<file path="src/rtl/cam_stream_pkg.sv">
// ============================================================================
//  Module      : cam_stream_pkg
//  Description : Shared types and constants for the camera pixel stream packer.
//  Revision    : 1.0 - initial release
// ============================================================================
`default_nettype none

package cam_stream_pkg;

  localparam int CAM_DATA_W = 12;

  typedef enum logic [1:0] {
    WAIT_FRAME = 2'd0,
    ACTIVE     = 2'd1,
    DROP       = 2'd2
  } state_e;

  typedef struct packed {
    logic                  tuser;
    logic                  tlast;
    logic [CAM_DATA_W-1:0] data;
  } fifo_entry_t;

  // FIFO word = pixel data plus the tuser and tlast markers.
  function automatic int entry_width(input int data_w);
    return data_w + 2;
  endfunction

endpackage

`default_nettype wire

</file>
<file path="src/rtl/sync_fifo_fwft.sv">
// ============================================================================
//  Module      : sync_fifo_fwft
//  Description : Single-clock first-word-fall-through FIFO with full/empty.
//  Revision    : 1.0 - initial release
// ============================================================================
`default_nettype none

module sync_fifo_fwft #(
  parameter int WIDTH = 14,
  parameter int DEPTH = 16
) (
  input  logic             clk_i,
  input  logic             rst_i,
  input  logic             push_i,
  input  logic [WIDTH-1:0] data_i,
  input  logic             pop_i,
  output logic [WIDTH-1:0] data_o,
  output logic             full_o,
  output logic             empty_o
);

  localparam int AW    = $clog2(DEPTH);
  localparam int CNT_W = AW + 1;

  logic [WIDTH-1:0] mem_q [DEPTH];
  logic [AW-1:0]    wr_ptr_q;
  logic [AW-1:0]    rd_ptr_q;
  logic [CNT_W-1:0] cnt_q;
  logic             w_wr_en;
  logic             w_rd_en;

  assign empty_o = (cnt_q == '0);
  assign full_o  = (cnt_q == CNT_W'(DEPTH));
  assign w_rd_en = pop_i & ~empty_o;
  // A write into a full FIFO is legal only when the head leaves in the same cycle.
  assign w_wr_en = push_i & (~full_o | w_rd_en);
  assign data_o  = mem_q[rd_ptr_q];

  always_ff @(posedge clk_i) begin
    if (rst_i) begin
      wr_ptr_q <= '0;
      rd_ptr_q <= '0;
      cnt_q    <= '0;
    end else begin
      if (w_wr_en) wr_ptr_q <= wr_ptr_q + 1'b1;
      if (w_rd_en) rd_ptr_q <= rd_ptr_q + 1'b1;
      case ({w_wr_en, w_rd_en})
        2'b10:   cnt_q <= cnt_q + 1'b1;
        2'b01:   cnt_q <= cnt_q - 1'b1;
        default: cnt_q <= cnt_q;
      endcase
    end
  end

  always_ff @(posedge clk_i) begin
    if (w_wr_en) mem_q[wr_ptr_q] <= data_i;
  end

endmodule

`default_nettype wire

</file>
<file path="src/rtl/cam_pixel_stream_packer.sv">
// ============================================================================
//  Module      : cam_pixel_stream_packer
//  Description : Camera RGB stream to valid/ready stream with tuser/tlast,
//                overflow drop-to-next-frame and line-length checking.
//                Define CAM_PIXEL_STREAM_STATS_EN for frame/line statistics.
//  Revision    : 1.0 - initial release
// ============================================================================
`default_nettype none

module cam_pixel_stream_packer
  import cam_stream_pkg::*;
#(
  parameter int DATA_W            = CAM_DATA_W,
  parameter int FIFO_DEPTH        = 16,
  parameter int H_ACTIVE          = 640,
  parameter int VSYNC_ACTIVE_HIGH = 1
) (
  input  logic              i_clk_pixel,
  input  logic              i_rst,
  input  logic              i_rgb_vde,
  input  logic              i_rgb_vsync,
  input  logic [DATA_W-1:0] i_rgb_data,
  output logic [DATA_W-1:0] o_m_tdata,
  output logic              o_m_tvalid,
  input  logic              i_m_tready,
  output logic              o_m_tuser,
  output logic              o_m_tlast,
  input  logic              i_clr_err,
  output logic              o_overflow,
  output logic              o_line_err
`ifdef CAM_PIXEL_STREAM_STATS_EN
  ,
  output logic [15:0]       o_frame_cnt,
  output logic [11:0]       o_last_width,
  output logic [11:0]       o_last_height
`endif
);

  localparam int ENTRY_W = entry_width(DATA_W);
  localparam int X_W     = 16;
  localparam logic [X_W-1:0] H_ACTIVE_C = X_W'(H_ACTIVE);

  typedef struct packed {
    logic              tuser;
    logic              tlast;
    logic [DATA_W-1:0] data;
  } pix_t;

  state_e           state_q, state_d;
  pix_t             pend_q, pend_d;
  logic             pend_vld_q, pend_vld_d;
  logic             sof_q, sof_d;
  logic [X_W-1:0]   x_cnt_q, x_cnt_d;
  logic             ovf_q, ovf_d;
  logic             line_err_q, line_err_d;
  logic             vsync_q;
  logic             vde_q;

  logic             w_frame_start;
  logic             w_push_req;
  logic             w_push;
  logic             w_pop;
  logic             w_tlast_push;
  logic             w_line_chk;
  logic             w_ovf_set;
  logic             w_fifo_full;
  logic             w_fifo_empty;
  pix_t             w_push_data;
  pix_t             w_head;
  logic [ENTRY_W-1:0] w_push_raw;
  logic [ENTRY_W-1:0] w_head_raw;

  generate
    if (VSYNC_ACTIVE_HIGH != 0) begin : g_vs_rise
      assign w_frame_start = i_rgb_vsync & ~vsync_q;
    end else begin : g_vs_fall
      assign w_frame_start = ~i_rgb_vsync & vsync_q;
    end
  endgenerate

  // Edge-detect history runs through reset so a vsync level held across reset
  // release is not mistaken for a frame start.
  always_ff @(posedge i_clk_pixel) begin
    vsync_q <= i_rgb_vsync;
    vde_q   <= i_rgb_vde;
  end

  always_ff @(posedge i_clk_pixel) begin
    if (i_rst) begin
      state_q    <= WAIT_FRAME;
      pend_q     <= '0;
      pend_vld_q <= 1'b0;
      sof_q      <= 1'b0;
      x_cnt_q    <= '0;
      ovf_q      <= 1'b0;
      line_err_q <= 1'b0;
    end else begin
      state_q    <= state_d;
      pend_q     <= pend_d;
      pend_vld_q <= pend_vld_d;
      sof_q      <= sof_d;
      x_cnt_q    <= x_cnt_d;
      ovf_q      <= ovf_d;
      line_err_q <= line_err_d;
    end
  end

  always_comb begin
    state_d      = state_q;
    pend_d       = pend_q;
    pend_vld_d   = pend_vld_q;
    sof_d        = sof_q;
    x_cnt_d      = x_cnt_q;
    w_push_req   = 1'b0;
    w_push_data  = pend_q;
    w_tlast_push = 1'b0;

    if (w_frame_start) begin
      // Close out any line still held in pending before the new frame begins.
      if (state_q == ACTIVE && pend_vld_q) begin
        w_push_req        = 1'b1;
        w_push_data.tlast = 1'b1;
        w_tlast_push      = 1'b1;
      end
      pend_vld_d = 1'b0;
      sof_d      = 1'b1;
      x_cnt_d    = '0;
      state_d    = ACTIVE;
    end else if (state_q == ACTIVE) begin
      if (i_rgb_vde) begin
        if (pend_vld_q) begin
          w_push_req        = 1'b1;
          w_push_data.tlast = 1'b0;
        end
        pend_d.tuser = sof_q;
        pend_d.tlast = 1'b0;
        pend_d.data  = i_rgb_data;
        pend_vld_d   = 1'b1;
        sof_d        = 1'b0;
        if (x_cnt_q != '1) x_cnt_d = x_cnt_q + 1'b1;
      end else if (vde_q && pend_vld_q) begin
        w_push_req        = 1'b1;
        w_push_data.tlast = 1'b1;
        w_tlast_push      = 1'b1;
        pend_vld_d        = 1'b0;
        x_cnt_d           = '0;
      end
    end

    w_ovf_set  = w_push_req & w_fifo_full & ~w_pop;
    w_push     = w_push_req & ~w_ovf_set;
    w_line_chk = w_tlast_push & ~w_ovf_set;

    // Overflow abandons the rest of the frame; a coincident frame start still wins.
    if (w_ovf_set) begin
      pend_vld_d = 1'b0;
      x_cnt_d    = '0;
      if (!w_frame_start) state_d = DROP;
    end

    ovf_d      = (ovf_q & ~i_clr_err) | w_ovf_set;
    line_err_d = (line_err_q & ~i_clr_err) | (w_line_chk & (x_cnt_q != H_ACTIVE_C));
  end

  assign w_push_raw = w_push_data;
  assign w_head     = w_head_raw;
  assign w_pop      = ~w_fifo_empty & i_m_tready;

  sync_fifo_fwft #(
    .WIDTH (ENTRY_W),
    .DEPTH (FIFO_DEPTH)
  ) u_fifo (
    .clk_i   (i_clk_pixel),
    .rst_i   (i_rst),
    .push_i  (w_push),
    .data_i  (w_push_raw),
    .pop_i   (w_pop),
    .data_o  (w_head_raw),
    .full_o  (w_fifo_full),
    .empty_o (w_fifo_empty)
  );

  assign o_m_tvalid = ~w_fifo_empty;
  assign o_m_tdata  = o_m_tvalid ? w_head.data : '0;
  assign o_m_tuser  = o_m_tvalid & w_head.tuser;
  assign o_m_tlast  = o_m_tvalid & w_head.tlast;
  assign o_overflow = ovf_q;
  assign o_line_err = line_err_q;

`ifdef CAM_PIXEL_STREAM_STATS_EN
  logic [15:0] frame_cnt_q;
  logic [11:0] last_width_q;
  logic [11:0] y_cnt_q;
  logic [11:0] last_height_q;

  always_ff @(posedge i_clk_pixel) begin
    if (i_rst) begin
      frame_cnt_q   <= '0;
      last_width_q  <= '0;
      y_cnt_q       <= '0;
      last_height_q <= '0;
    end else begin
      if (w_line_chk) last_width_q <= x_cnt_q[11:0];
      // A line flushed by the frame start still belongs to the previous frame.
      if (w_frame_start) begin
        frame_cnt_q   <= frame_cnt_q + 16'd1;
        last_height_q <= y_cnt_q + {11'd0, w_line_chk};
        y_cnt_q       <= '0;
      end else if (w_line_chk) begin
        y_cnt_q <= y_cnt_q + 12'd1;
      end
    end
  end

  assign o_frame_cnt   = frame_cnt_q;
  assign o_last_width  = last_width_q;
  assign o_last_height = last_height_q;
`endif

endmodule

`default_nettype wire

</file>
<file path="config.mk">
export PLATFORM = ihp-sg13g2
export DESIGN_NAME = cam_pixel_stream_packer
export DESIGN_NICKNAME = d
export VERILOG_FILES = /design/src/rtl/cam_stream_pkg.sv /design/src/rtl/sync_fifo_fwft.sv /design/src/rtl/cam_pixel_stream_packer.sv
export SDC_FILE = /design/constraint.sdc
export NUM_CORES = 1
export LEC_CHECK = 0
export BUFFER_PORTS_ARGS = -buffer_cell sg13g2_buf_2
export CORE_MARGIN = 17
export CORE_UTILIZATION = 60
export DETAILED_ROUTE_END_ITERATION = 8
export GPL_TIMING_DRIVEN = 1
export PLACE_DENSITY_LB_ADDON = 0.12
export SYNTH_ARGS = -nofsm -noshare
export SYNTH_HDL_FRONTEND = slang
export SYNTH_HIERARCHICAL = 1
export SYNTH_SLANG_ARGS = --single-unit
</file>
<file path="constraint.sdc">
create_clock -name i_clk_pixel -period 2.09 [get_ports i_clk_pixel]
set_input_delay 0 -clock i_clk_pixel [delete_from_list [all_inputs] [get_ports i_clk_pixel]]
set_output_delay 0 -clock i_clk_pixel [all_outputs]
set_load 0.1 [all_outputs]
</file>
-- Yosys cells after proc, flatten, opt, wreduce, memory -nomap -nowiden
Memory sizes are Yosys's and may differ from the RTL's. A register that Yosys moved wholly into a read port is not among the register bits.
Index checks and enable logic that the tools add are counted.
W data, S select, Z words.
- logic and storage cells: 87
- memories: 1
- bits in registers: 50
- bits in writable memories: 224
- output and inout bits: 17
- memories (name ; depth ; bits a word ; rd ports ; clocked after Yosys merged registers in ; write ports ; line ; source):
    u_fifo.mem_q ; 16 ; 14 ; 1 ; 1 ; 1 ; sync_fifo_fwft.sv:25 ; logic [WIDTH-1:0] mem_q [DEPTH];
- add/subtract/negate cells: 5
- reduce and logical (&&, ||, !) cells: 12
- muxes and demuxes: 26
- equality and inequality tests: 7
- bitwise operators: 23
- operators with widths (cell ; count):
    $mux W16 ; 3
    $add A16 B1 Y16 const B ; 1
    $mux W1 ; 16
    $ne A16 B10 Y1 const B ; 1
    $ne A16 B16 Y1 const B ; 1
    $and A1 B1 Y1 ; 13
    $mux W12 ; 1
    $pmux W5 S2 ; 1
    $add A4 B1 Y4 const B ; 2
    $mux W4 ; 2
    $reduce_bool A2 Y1 ; 4
    $not A1 Y1 ; 7
    $mux W2 ; 3
    $reduce_and A3 Y1 ; 2
    $add A5 B1 Y5 const B ; 1
    $eq A5 B5 Y1 const B ; 1
    $logic_not A5 Y1 ; 1
    $sub A5 B1 Y5 const B ; 1
    $eq A2 B1 Y1 const B ; 2
    $reduce_and A2 Y1 ; 2
    $or A1 B1 Y1 ; 3
    $reduce_or A3 Y1 ; 1
    $eq A2 B2 Y1 const B ; 1
    $logic_and A1 B1 Y1 ; 2
    $ne A2 B1 Y1 const B ; 1

-- Logic depth before layout (Yosys ltp)
Gate-level depths: netlist of run 1.
- word-level depth: 12
- gate-level depth with buffers: 14

-- Cells and area by module
Netlist of run 1, hierarchy kept.
- modules (own cells, without submodules) (module ; area each (sq um) ; seq. area each (sq um) ; cells an instance ; times used):
    sync_fifo_fwft ; 20466.4 ; 11806.3 ; 711 ; 1
    cam_pixel_stream_packer ; 3632.4 ; 1812.6 ; 235 ; 1

-- Worst setup path before layout of run 1
OpenSTA, ideal clock, no wires.
- path type: reg-to-reg
- start: register u_fifo.cnt_q[4]
- end: memory u_fifo.mem_q[15][10]
- setup slack: 0.240 ns
- required time: 1.968 ns
- setup time: 0.122 ns
- cell stages (with the launch flop): 15
- data arrival time: 1.728 ns
- path through: dfrbpq_1 buf_8 inv_1 nand2_1 inv_1 nor2b_1 nor2_1 nor2b_1 buf_2 nand3_1 a21oi_2 and3_1 buf_4 buf_4 mux2_1
- word-level cells in the longest chain between the ends: 10
- elaborated cells on any way between the ends: 15
- RTL lines (item ; line ; source):
    start, declared ; sync_fifo_fwft.sv:28 ; logic [CNT_W-1:0] cnt_q;
    start signal, assigned ; sync_fifo_fwft.sv:48 ; 2'b10: cnt_q <= cnt_q + 1'b1;
    start signal, assigned ; sync_fifo_fwft.sv:49 ; 2'b01: cnt_q <= cnt_q - 1'b1;
    start signal, assigned ; sync_fifo_fwft.sv:50 ; default: cnt_q <= cnt_q;
    $logic_not A5 Y1 ; sync_fifo_fwft.sv:32 ; assign empty_o = (cnt_q == '0);
    named net w_fifo_empty ; cam_pixel_stream_packer.sv:67 ; logic w_fifo_empty;
    $not A1 Y1 ; cam_pixel_stream_packer.sv:167 ; assign w_pop = ~w_fifo_empty & i_m_tready;
    $and A1 B1 Y1 ; cam_pixel_stream_packer.sv:167 ;
    named net w_pop ; cam_pixel_stream_packer.sv:62 ; logic w_pop;
    $not A1 Y1 ; cam_pixel_stream_packer.sv:150 ; w_ovf_set = w_push_req & w_fifo_full & ~w_pop;
    $and A1 B1 Y1 ; cam_pixel_stream_packer.sv:150 ;
    $not A1 Y1 ; cam_pixel_stream_packer.sv:151 ; w_push = w_push_req & ~w_ovf_set;
    $and A1 B1 Y1 ; cam_pixel_stream_packer.sv:151 ;
    named net w_push ; cam_pixel_stream_packer.sv:61 ; logic w_push;
    $and A1 B1 Y1 ; sync_fifo_fwft.sv:36 ; assign w_wr_en = push_i & (~full_o | w_rd_en);
    $mux W1 ; sync_fifo_fwft.sv:56 ; if (w_wr_en) mem_q[wr_ptr_q] <= data_i;
    $mux W1 (not written as such) ; sync_fifo_fwft.sv:56 ;
    end, declared ; sync_fifo_fwft.sv:25 ;
The timed path passes the listed nets, and every way through them passes these cells.

-- Worst setup path in the final report of run 1
- start: register u_fifo.cnt_q[4]
- end: memory u_fifo.mem_q[5][7]
- word-level cells in the longest chain between the ends: 10
- elaborated cells on any way between the ends: 15
- RTL lines (item ; line):
    $logic_not A5 Y1 (*) ; sync_fifo_fwft.sv:32
    named net w_fifo_empty ; cam_pixel_stream_packer.sv:67
    $not A1 Y1 (*) ; cam_pixel_stream_packer.sv:167
    $and A1 B1 Y1 (*) ; cam_pixel_stream_packer.sv:167
    named net w_pop ; cam_pixel_stream_packer.sv:62
    $not A1 Y1 ; cam_pixel_stream_packer.sv:150
    $and A1 B1 Y1 ; cam_pixel_stream_packer.sv:150
    $not A1 Y1 ; cam_pixel_stream_packer.sv:151
    $and A1 B1 Y1 ; cam_pixel_stream_packer.sv:151
    $and A1 B1 Y1 (*) ; sync_fifo_fwft.sv:36
    $mux W1 (*) ; sync_fifo_fwft.sv:56
    $mux W1 (not written as such) (*) ; sync_fifo_fwft.sv:56
The timed path passes the listed nets; every way through them passes the cells marked *.

==> impl_metrics.tcl, run 1 <==
set metrics [dict create \
    status "complete, no violations" \
    p_per_area_mw_per_mm2 424 \
    finalWirelength_um 39200 \
    core-area_mm2 0.0392 \
    rows 52 \
    synth.most_common_cell "dfrbpq_1" \
    finClkSkew_ns 0.00847 \
    hold_ws_ns 0.0863 \
    clock-sinks 278 \
    setup_tns_ns 0 \
    num_vias 7914 \
    cts_tree "done" \
    drv_fanout 0 \
    grt_use_metal2 0.231 \
    end_kind "flip-flop" \
    power_leakage_nw 855 \
    drt_iter0_drc 400 \
    clk_latency_ns 0.30 \
    initial_core_util 0.614 \
    syn_inst 946 \
    synth-seq-area-share 0.565 \
    grt_pass1_wl_um 60800 \
    dr_wl_metal4_um 556 \
    final_area_mm2 0.0288 \
    fin_crit_sh 0.917 \
    synthTopCellsByCount "278 x dfrbpq_1, 227 x mux2_1, 70 x mux4_1" \
    relSlewSlack 0.804 \
    gp_congestion 0.476 \
    ys.flop_type "dfrbpq_1" \
    grt_usage 0.0949 \
    synthesis.area_mm2 0.0241 \
    tap_cells 0 \
    holdCritPathClass "in -> reg" \
    r2r_slack_ns 0.17 \
    irDropWorstVdd_mv 9.58 \
    r2r-start "u_fifo/cnt_q[4]" \
    cap_violations 0 \
    cts_max_level 3 \
    hpwl_um 28800 \
    setup_viol 0 \
    numCtsBuffers 44 \
    cts.reportedPaths.clkPinSlew_ns 0.02 \
    crit_fanout 7 \
    drtPass1Iterations 4 \
    dr_wl_metal3_um 17700 \
    fin_crit_ns 1.92 \
    placed_area_mm2 0.0263 \
    area_growth_pct 19.4 \
    startpoint_type "flip-flop" \
    synthTopCellsByArea "dfrbpq_1 57%, mux2_1 17%, mux4_1 11%, buf_8 1.8%, a21oi_1 1.7%" \
    synth.top_cell.area_share 0.565 \
    startpoint "u_fifo/cnt_q[4]" \
    n_antenna_cell 0 \
    endpoint "u_fifo/mem_q[5][7]" \
    fin_nets 1355 \
    die_x_um 234 \
    clock.fmax_ghz 0.522 \
    cts_root_buf "buf_8" \
    critPathKind "reg -> reg" \
    die-area_mm2 0.0549 \
    reg2reg_depth 11 \
    dp_cells 1262 \
    cts_buffer_depth 3 \
    yosysWarnings 4 \
    wl_per_cell_um 29.2 \
    ys_types 37 \
    tightest_slew_ns 0.491 \
    hold_viol 0 \
    slew_violations 0 \
    rr_endpoint "u_fifo/mem_q[5][7]" \
    metal3_usage 0.156 \
    chipHeight_um 234 \
    drive_above_1_share 0.104 \
    avgSynthCellArea_um2 25.5 \
    grt_start_max_net_pins 9 \
    cp.required_ns 2.27 \
    wl_metal2_um 20900 \
    portBuffers 34 \
    antenna_found_initial 0 \
    grt_overflow_total 0 \
    top_usage_layer "Metal2" \
    grt_use_metal4 0 \
    cp_common_cell "inv_1" \
    max_stage_delay_ns 0.28 \
    arrival_ns 2.10 \
    final_cells 1341 \
    yosysTopAreaCell "dfrbpq_1" \
    crit_slowest_cell "nand2_2" \
    synth-seq-cells 278 \
    p_total_mw 12.2 \
    antenna_left 0 \
    worstPathCellList "inv_1, nand2_1, inv_1, nor2b_1, buf_1, nor2b_2, and2_1, nor3_2, nand2_2, buf_2, mux2_1" \
    post_drt_via_cell_ratio 5.90 \
    drc 0 \
    pin_count 35 \
    grt_pass1_vias 8544 \
]
[sequential cells by signal, summed over array words and instances (netlist names), named ones only]
name and cells:
u_fifo/mem_q 224, x_cnt_q 16, pend_q 13, u_fifo/cnt_q 5, u_fifo/rd_ptr_q 4, u_fifo/wr_ptr_q 4
state_q 2, o_line_err 1, o_overflow 1, pend_vld_q 1, sof_q 1, vde_q 1
vsync_q 1
[where the power goes]
part           switching (mW)  internal [mW]  total, mW
Clock                    1.55           3.09       4.64
Combinational           0.199          0.105      0.305
Sequential             0.0181           7.24       7.26
Total                    1.77           10.4       12.2
[area by class of cell]
type	count	area [um2]
inverter	14	76.2
clock buffer	49	2030
fill	1569	10500
sequential	278	13600
timing repair buffer	159	1650
multi-input combinational	562	9370
tie	278	2020
clock inverter	1	7.26
[per-layer routing]
| metal | part of all wire | vias up |
|---|---|---|
| Metal5 | 0.00092 | - |
| Metal4 | 0.014 | 2 |
| Metal3 | 0.45 | 90 |
| Metal2 | 0.53 | 3589 |
| Metal1 | - | 4233 |
[worst min path at each step]
stage	start	to	slack, ns	cells past startpoint
floorplan	i_rgb_vde	vde_q	0.03	0
global placement	i_rgb_vsync	vsync_q	0.11	1
detailed placement	i_rgb_vsync	vsync_q	0.11	1
CTS	i_m_tready	state_q[1]	0.06	5
global route	i_m_tready	state_q[1]	0.14	5
finish	i_m_tready	state_q[1]	0.09	5
[cell usage in the layout (no fill, tap or decap), types with 14 or more instances in the layout]
cell type      instances
tiehi                278
o21ai_1               15
nor2_1                29
nor2b_1               23
buf_2                 45
dfrbpq_1             278
buf_16                43
mux4_1                70
a21oi_1               46
nand2_1               41
buf_1                 78
inv_1                 14
mux2_1               227
dlygate4sd3_1         16
[per-stage QoR]
stage,util,setup WS (ns)
2_1_floorplan,-,0.240
3_3_place_gp,0.671,0.223
3_5_place_dp,0.671,0.168
4_1_cts,0.730,0.178
5_1_grt,0.733,-0.00229
6_report,0.733,0.174
[worst max-delay path: cells and delay by family (launching register included)]
| kind | cells | cell delay, ns |
|---|---|---|
| DFF | 1 | 0.24 |
| muxes | 1 | 0.16 |
| buffers and inverters | 4 | 0.55 |
| and+or+nand+nor | 6 | 0.85 |
[logic make-up after synthesis]
family | synth area share
XOR/XNOR | 0.00602
other | 0.000602
AND/OR/NAND/NOR | 0.0718
AO/OA/AOI/OAI | 0.0294
multiplexers | 0.282
buffers and inverters | 0.0455
flip-flops | 0.565
[repair_timing]
item	CTS	global route
endpoints found under the hold margin	19	0
setup buffers	0	13
gates resized for setup	0	2
hold buffers	16	0
setup endpoints to repair	0	82
Power figures use the tool's default switching activity.
==> inputs of run 2 (changes only) <==
Settings changed: BUFFER_PORTS_ARGS -buffer_cell sg13g2_buf_2 to -buffer_cell sg13g2_buf_4, RECOVER_POWER set to 100, SYNTH_HIERARCHICAL 1 to unset.
==> run 2 against run 1 <==
Compared with the run above: largest cell class unchanged; combinational power grew to 3.3 times the previous value; clock power about the same; non-clock buffer count decreased by 1; clock skew is 0.00089 ns lower; critical endpoint is now u_fifo.mem_q[8][8]; cell count up 0.52%; clock-buffer cell count unchanged; cell area down 0.96%.
==> impl_metrics.tcl, run 2 <==
set metrics [dict create \
    antenna_left 0 \
    crit_fanout 8 \
    p_total_mw 13.0 \
    hold_ws_ns 0.239 \
    fin_nets 1362 \
    dp_slack_ns 0.465 \
    initial_core_util 0.614 \
    power_leakage_nw 872 \
    yosysWarnings 1 \
    chipHeight_um 235 \
    grt_pass1_vias 8802 \
    synth_comb_area_leader "multiplexers" \
    num-fill-cells 1632 \
    rows 52 \
    area_growth_pct 17.6 \
    portBuffers 34 \
    clk_latency_ns 0.31 \
    pin_count 35 \
    reg.largest.list "u_fifo.mem_q: 224 flops, x_cnt_q: 16 flops, pend_q: 13 flops" \
    clock.fmax_ghz 0.526 \
    cts_max_level 3 \
    antenna_found_initial 0 \
    hold_viol 0 \
    clock-sinks 278 \
    arrival_ns 2.08 \
    cts_buffer_depth 3 \
    syn_inst 972 \
    avgSynthCellArea_um2 24.9 \
    yosys.area_share.simple 0.0752 \
    numCtsBuffers 44 \
    setup_tns_ns 0 \
    grt_usage 0.0950 \
    grt_overflow_total 0 \
    synth.top_cell.area_share 0.562 \
    synthesis.area_mm2 0.0242 \
    critPathKind "reg -> reg" \
    wl_per_cell_um 29.1 \
    drive_above_1_share 0.0660 \
    synth-seq-area-share 0.562 \
    mostFrequentLayoutCells "278 x dfrbpq_1, 278 x tiehi, 231 x mux2_1" \
    ys_types 34 \
    core-area_mm2 0.0394 \
    startpoint_type "flip-flop" \
    n_antenna_cell 0 \
    tightest_slew_ns 0.495 \
    synth.most_common_cell "dfrbpq_1" \
    post_drt_via_cell_ratio 5.90 \
    cts_root_buf "buf_8" \
    grt_start_max_net_pins 9 \
    yosysTopAreaCell "dfrbpq_1" \
    drv_fanout 0 \
    fin_crit_sh 0.910 \
    cap_violations 0 \
    layout_setup_ws_ns 0.188 \
    dp_cells 1280 \
    synth_compound_area_frac 0.0255 \
    finalWirelength_um 39200 \
    drtPass1Iterations 4 \
    cts.reportedPaths.clkPinSlew_ns 0.03 \
    synthTopCellsByArea "dfrbpq_1 56%, mux2_1 17%, mux4_1 10%, buf_1 1.6%, nand2_1 1.5%" \
    num_vias 7958 \
    setup_viol 0 \
    tap_cells 0 \
    cp.required_ns 2.27 \
    relSlewSlack 0.802 \
    die-area_mm2 0.0552 \
    final_cells 1348 \
    hpwl_um 29600 \
    drc 0 \
    synth.area.mux_share 0.277 \
    regMostFlops "u_fifo.mem_q" \
    rsz0062_at_grt "false" \
    slew_violations 0 \
    largest_reg_flops 224 \
    gp_congestion 0.484 \
    grt_pass1_wl_um 61200 \
    status "complete, no violations" \
    p_per_area_mw_per_mm2 457 \
    end_kind "flip-flop" \
    cts_setup_buffers 0 \
    synthXorXnorAreaFrac 0.00539 \
    holdCritPathClass "in -> reg" \
    irDropWorstVdd_mv 8.63 \
    cts_tree "done" \
    die_x_um 235 \
    fin_crit_ns 1.90 \
    drt_iter0_drc 383 \
    ys.flop_type "dfrbpq_1" \
    finClkSkew_ns 0.00758 \
    synth-seq-cells 278 \
    synthTopCellsByCount "278 x dfrbpq_1, 231 x mux2_1, 66 x mux4_1" \
]
-- run 2: cell count changes after synthesis, sizes merged, moves of 4 or more --
cell,change
nor2,+6
mux2,+4
nand4,+6
a21oi,-11
and2,+9
mux4,-4
nor2b,-12
nor3,+4
nand3,+13
buf,+19
or3,-5
nand3b,-4
-- run 2: per-layer routing --
metal	up-vias	GRT usage	wire length (um)
Metal5	-	0	0
Metal1	4256	-	-
Metal4	0	0.000236	460
Metal2	3605	0.233	21400
Metal3	97	0.155	17300
-- run 2: area by class of cell --
cell class / count / area, um2 / share of cell area
clock buffers: 49 / 2030 / 0.0711
flip-flops and latches: 278 / 13600 / 0.478
clock inverters: 1 / 7.26 / 0.000255
multi-input cells: 573 / 9230 / 0.324
tie cells: 278 / 2020 / 0.0708
inverters: 11 / 59.9 / 0.00210
repair buffers: 158 / 1530 / 0.0539
-- run 2: worst paths after layout --
path / end / cells after the start / start / slack, ns
setup / recovery: u_fifo.mem_q[8][8] / 7 / u_fifo.cnt_q[0] / 0.19
hold reg to reg: o_line_err / 2 / o_line_err / 0.31
setup reg to reg: u_fifo.mem_q[8][8] / 7 / u_fifo.cnt_q[0] / 0.19
hold / removal: vde_q / 2 / i_rgb_vde / 0.24
-- run 2: what timing repair did --
action / CTS / global route
resized for setup: 0 / 0
hold endpoints to repair: 28 / 0
hold buffers: 18 / 0
setup endpoints to repair: 0 / 0
-- run 2: cells by family after synthesis --
logic type                after synthesis
muxes                                 297
xor gates and xnor gates                9
other                                   1
DFF                                   278
and+or+nand+nor                       202
AOI/OAI and AO/OA                      65
buffers and inverters                 120
-- run 2: critical path: stages (launching register included) --
cell and delay (ns):
dfrbpq_1 0.21, nor4_1 0.39, a221oi_1 0.17, buf_1 0.19, buf_1 0.12, nand2_1 0.27, buf_4 0.25, mux2_1 0.18
-- run 2: power by group --
part	switching (mW)	total, mW	internal [mW]
Sequential	0.0745	7.39	7.31
Clock	1.55	4.64	3.09
Combinational	0.562	1.00	0.439
Total	2.19	13.0	10.8
-- run 2: metrics by stage --
stage,util,cell area (um2)
4_1_cts,0.726,28600
5_1_grt,0.723,28500
2_1_floorplan,-,26200
3_5_place_dp,0.667,26300
6_report,0.723,28500
3_3_place_gp,0.667,26300
==> inputs of run 3 (changes only) <==
Settings changed: RECOVER_POWER 100 to unset.
==> run 3 against run 2 <==
Compared with the run above: first-iteration DRC count shrank 13%; cell count is the same; clock-buffer cell count is the same; highest routed layer unchanged; sequential power is essentially flat; hold slack lost 0.068 ns; utilization grew 0.36 points; register-to-register slack gained 0.22 ns; combinational power is essentially flat; sequential share of layout area shrank 0.24 points; clock skew is essentially flat; non-clock buffer count is the same; maximum frequency grew 4.7%.
==> impl_metrics.tcl, run 3 (same netlist as run 2, synthesis figures left out) <==
set metrics [dict create \
    rows 52 \
    placed_area_mm2 0.0263 \
    holdPathStages 2 \
    largest_reg_flops 224 \
    die-area_mm2 0.0552 \
    worstPathCellList "buf_8, buf_2, mux4_1, mux4_1, and2_1, buf_4" \
    rsz0062_at_grt "false" \
    clock.fmax_ghz 0.551 \
    fin_crit_ns 1.82 \
    crit_fanout 8 \
    pin_count 35 \
    startpoint_type "flip-flop" \
    cp.required_ns 2.09 \
    hpwl_um 29600 \
    finalWirelength_um 39200 \
    final_cells 1348 \
    critPathKind "reg -> out" \
    tightest_slew_ns 0.497 \
    status "complete, no violations" \
    chipHeight_um 235 \
    mostFrequentLayoutCells "278 x dfrbpq_1, 278 x tiehi, 231 x mux2_1" \
    end_kind "output port" \
    finClkSkew_ns 0.00754 \
    critical_path.top_delay_family "buffers and inverters" \
    reg2reg_depth 7 \
    gp_congestion 0.484 \
    path_buf_inv 3 \
    cp.depth 6 \
    crit_slowest_cell "dfrbpq_1" \
    drt_iter0_drc 335 \
    hold_viol 0 \
    cts_root_buf "buf_8" \
    setup_tns_ns 0 \
    fin_crit_sh 0.869 \
    irDropWorstVdd_mv 8.62 \
    grt_overflow_total 0 \
    cts.reportedPaths.clkPinSlew_ns 0.03 \
    clock-sinks 278 \
    grt_pass1_vias 8802 \
    max_stage_delay_ns 0.33 \
    arrival_ns 1.82 \
    antenna_found_initial 0 \
    cts_resized 0 \
    initial_core_util 0.614 \
    p_total_mw 13.0 \
    holdCritPathClass "in -> reg" \
    layout_setup_ws_ns 0.274 \
    grt_start_max_net_pins 9 \
    hold_ws_ns 0.171 \
    num_vias 7951 \
    cap_violations 0 \
    drc 0 \
    setup_viol 0 \
    regMostFlops "u_fifo.mem_q" \
    n_antenna_cell 0 \
    power_leakage_nw 871 \
    fin_nets 1362 \
    utilization 0.726 \
    dp_cells 1280 \
    wl_per_cell_um 29.1 \
    grt_usage 0.0950 \
    drive_above_1_share 0.0779 \
    drv_fanout 0 \
    die_x_um 235 \
    numCtsBuffers 44 \
    cts_max_level 3 \
    post_drt_via_cell_ratio 5.90 \
    drtPass1Iterations 4 \
    tap_cells 0 \
    p_per_area_mw_per_mm2 456 \
    num-fill-cells 1606 \
    portBuffers 34 \
    dp_slack_ns 0.465 \
    slew_violations 0 \
    final_area_mm2 0.0286 \
    antenna_left 0 \
    cts_buffer_depth 3 \
    cp_common_cell "mux4_1" \
    core-area_mm2 0.0394 \
    reg.largest.list "u_fifo.mem_q: 224 flops, x_cnt_q: 16 flops, pend_q: 13 flops" \
    grt_pass1_wl_um 61200 \
    area_growth_pct 18.2 \
    relSlewSlack 0.802 \
    cts_tree "done" \
    clk_latency_ns 0.30 \
]
-- run 3: cell types whose count changed in the layout (fill, tap and decap cells not counted) --
cell | before | now
nor4_1 | 12 | 10
buf_1 | 101 | 94
nand2_2 | 0 | 5
nand2_1 | 55 | 50
nor3_2 | 0 | 1
buf_2 | 14 | 6
nor4_2 | 1 | 3
nor3_1 | 11 | 10
buf_4 | 22 | 38
dlygate4sd2_1 | 1 | 0
-- run 3: metal layers --
layer | track usage | share of wire | up-vias | wire length, um
Metal1 | - | - | 4263 | -
Metal2 | 0.233 | 0.55 | 3600 | 21400
Metal3 | 0.155 | 0.44 | 88 | 17300
Metal4 | 0.000236 | 0.011 | 0 | 440
Metal5 | 0 | 0 | - | 0
-- run 3: final timing paths --
| kind | from | slack, ns | end |
|---|---|---|---|
| hold reg to reg | x_cnt_q[15] | 0.31 | x_cnt_q[15] |
| setup reg to reg | x_cnt_q[0] | 0.41 | x_cnt_q[7] |
| setup / recovery | flip-flop | 0.27 | o_m_tdata[10] |
| hold / removal | i_rgb_vsync | 0.17 | vsync_q |
-- run 3: report_power, final --
part           switching (mW)  internal, mW  total, mW
clock                    1.55          3.09       4.64
combinational           0.560         0.460       1.02
sequential             0.0771          7.31       7.39
-- run 3: layout make-up --
class | instances | area [um2] | share of cell area
timing repair buffer | 158 | 1630 | 0.0569
clock buffer | 49 | 2030 | 0.0708
tie | 278 | 2020 | 0.0705
clock inverter | 1 | 7.26 | 0.000253
inverter | 11 | 59.9 | 0.00209
sequential | 278 | 13600 | 0.476
multi-input combinational | 573 | 9280 | 0.324
-- run 3: what timing repair did --
action	CTS	global route
hold endpoints to repair	28	0
setup buffers	0	0
hold buffers	18	0
-- run 3: worst register-to-register path, stage by stage (launching register included) --
cell and delay (ns):
dfrbpq_1 0.26, and4_1 0.26, nand4_1 0.32, o21ai_1 0.16, buf_1 0.18, buf_1 0.17
a21oi_1 0.06, o21ai_1 0.12
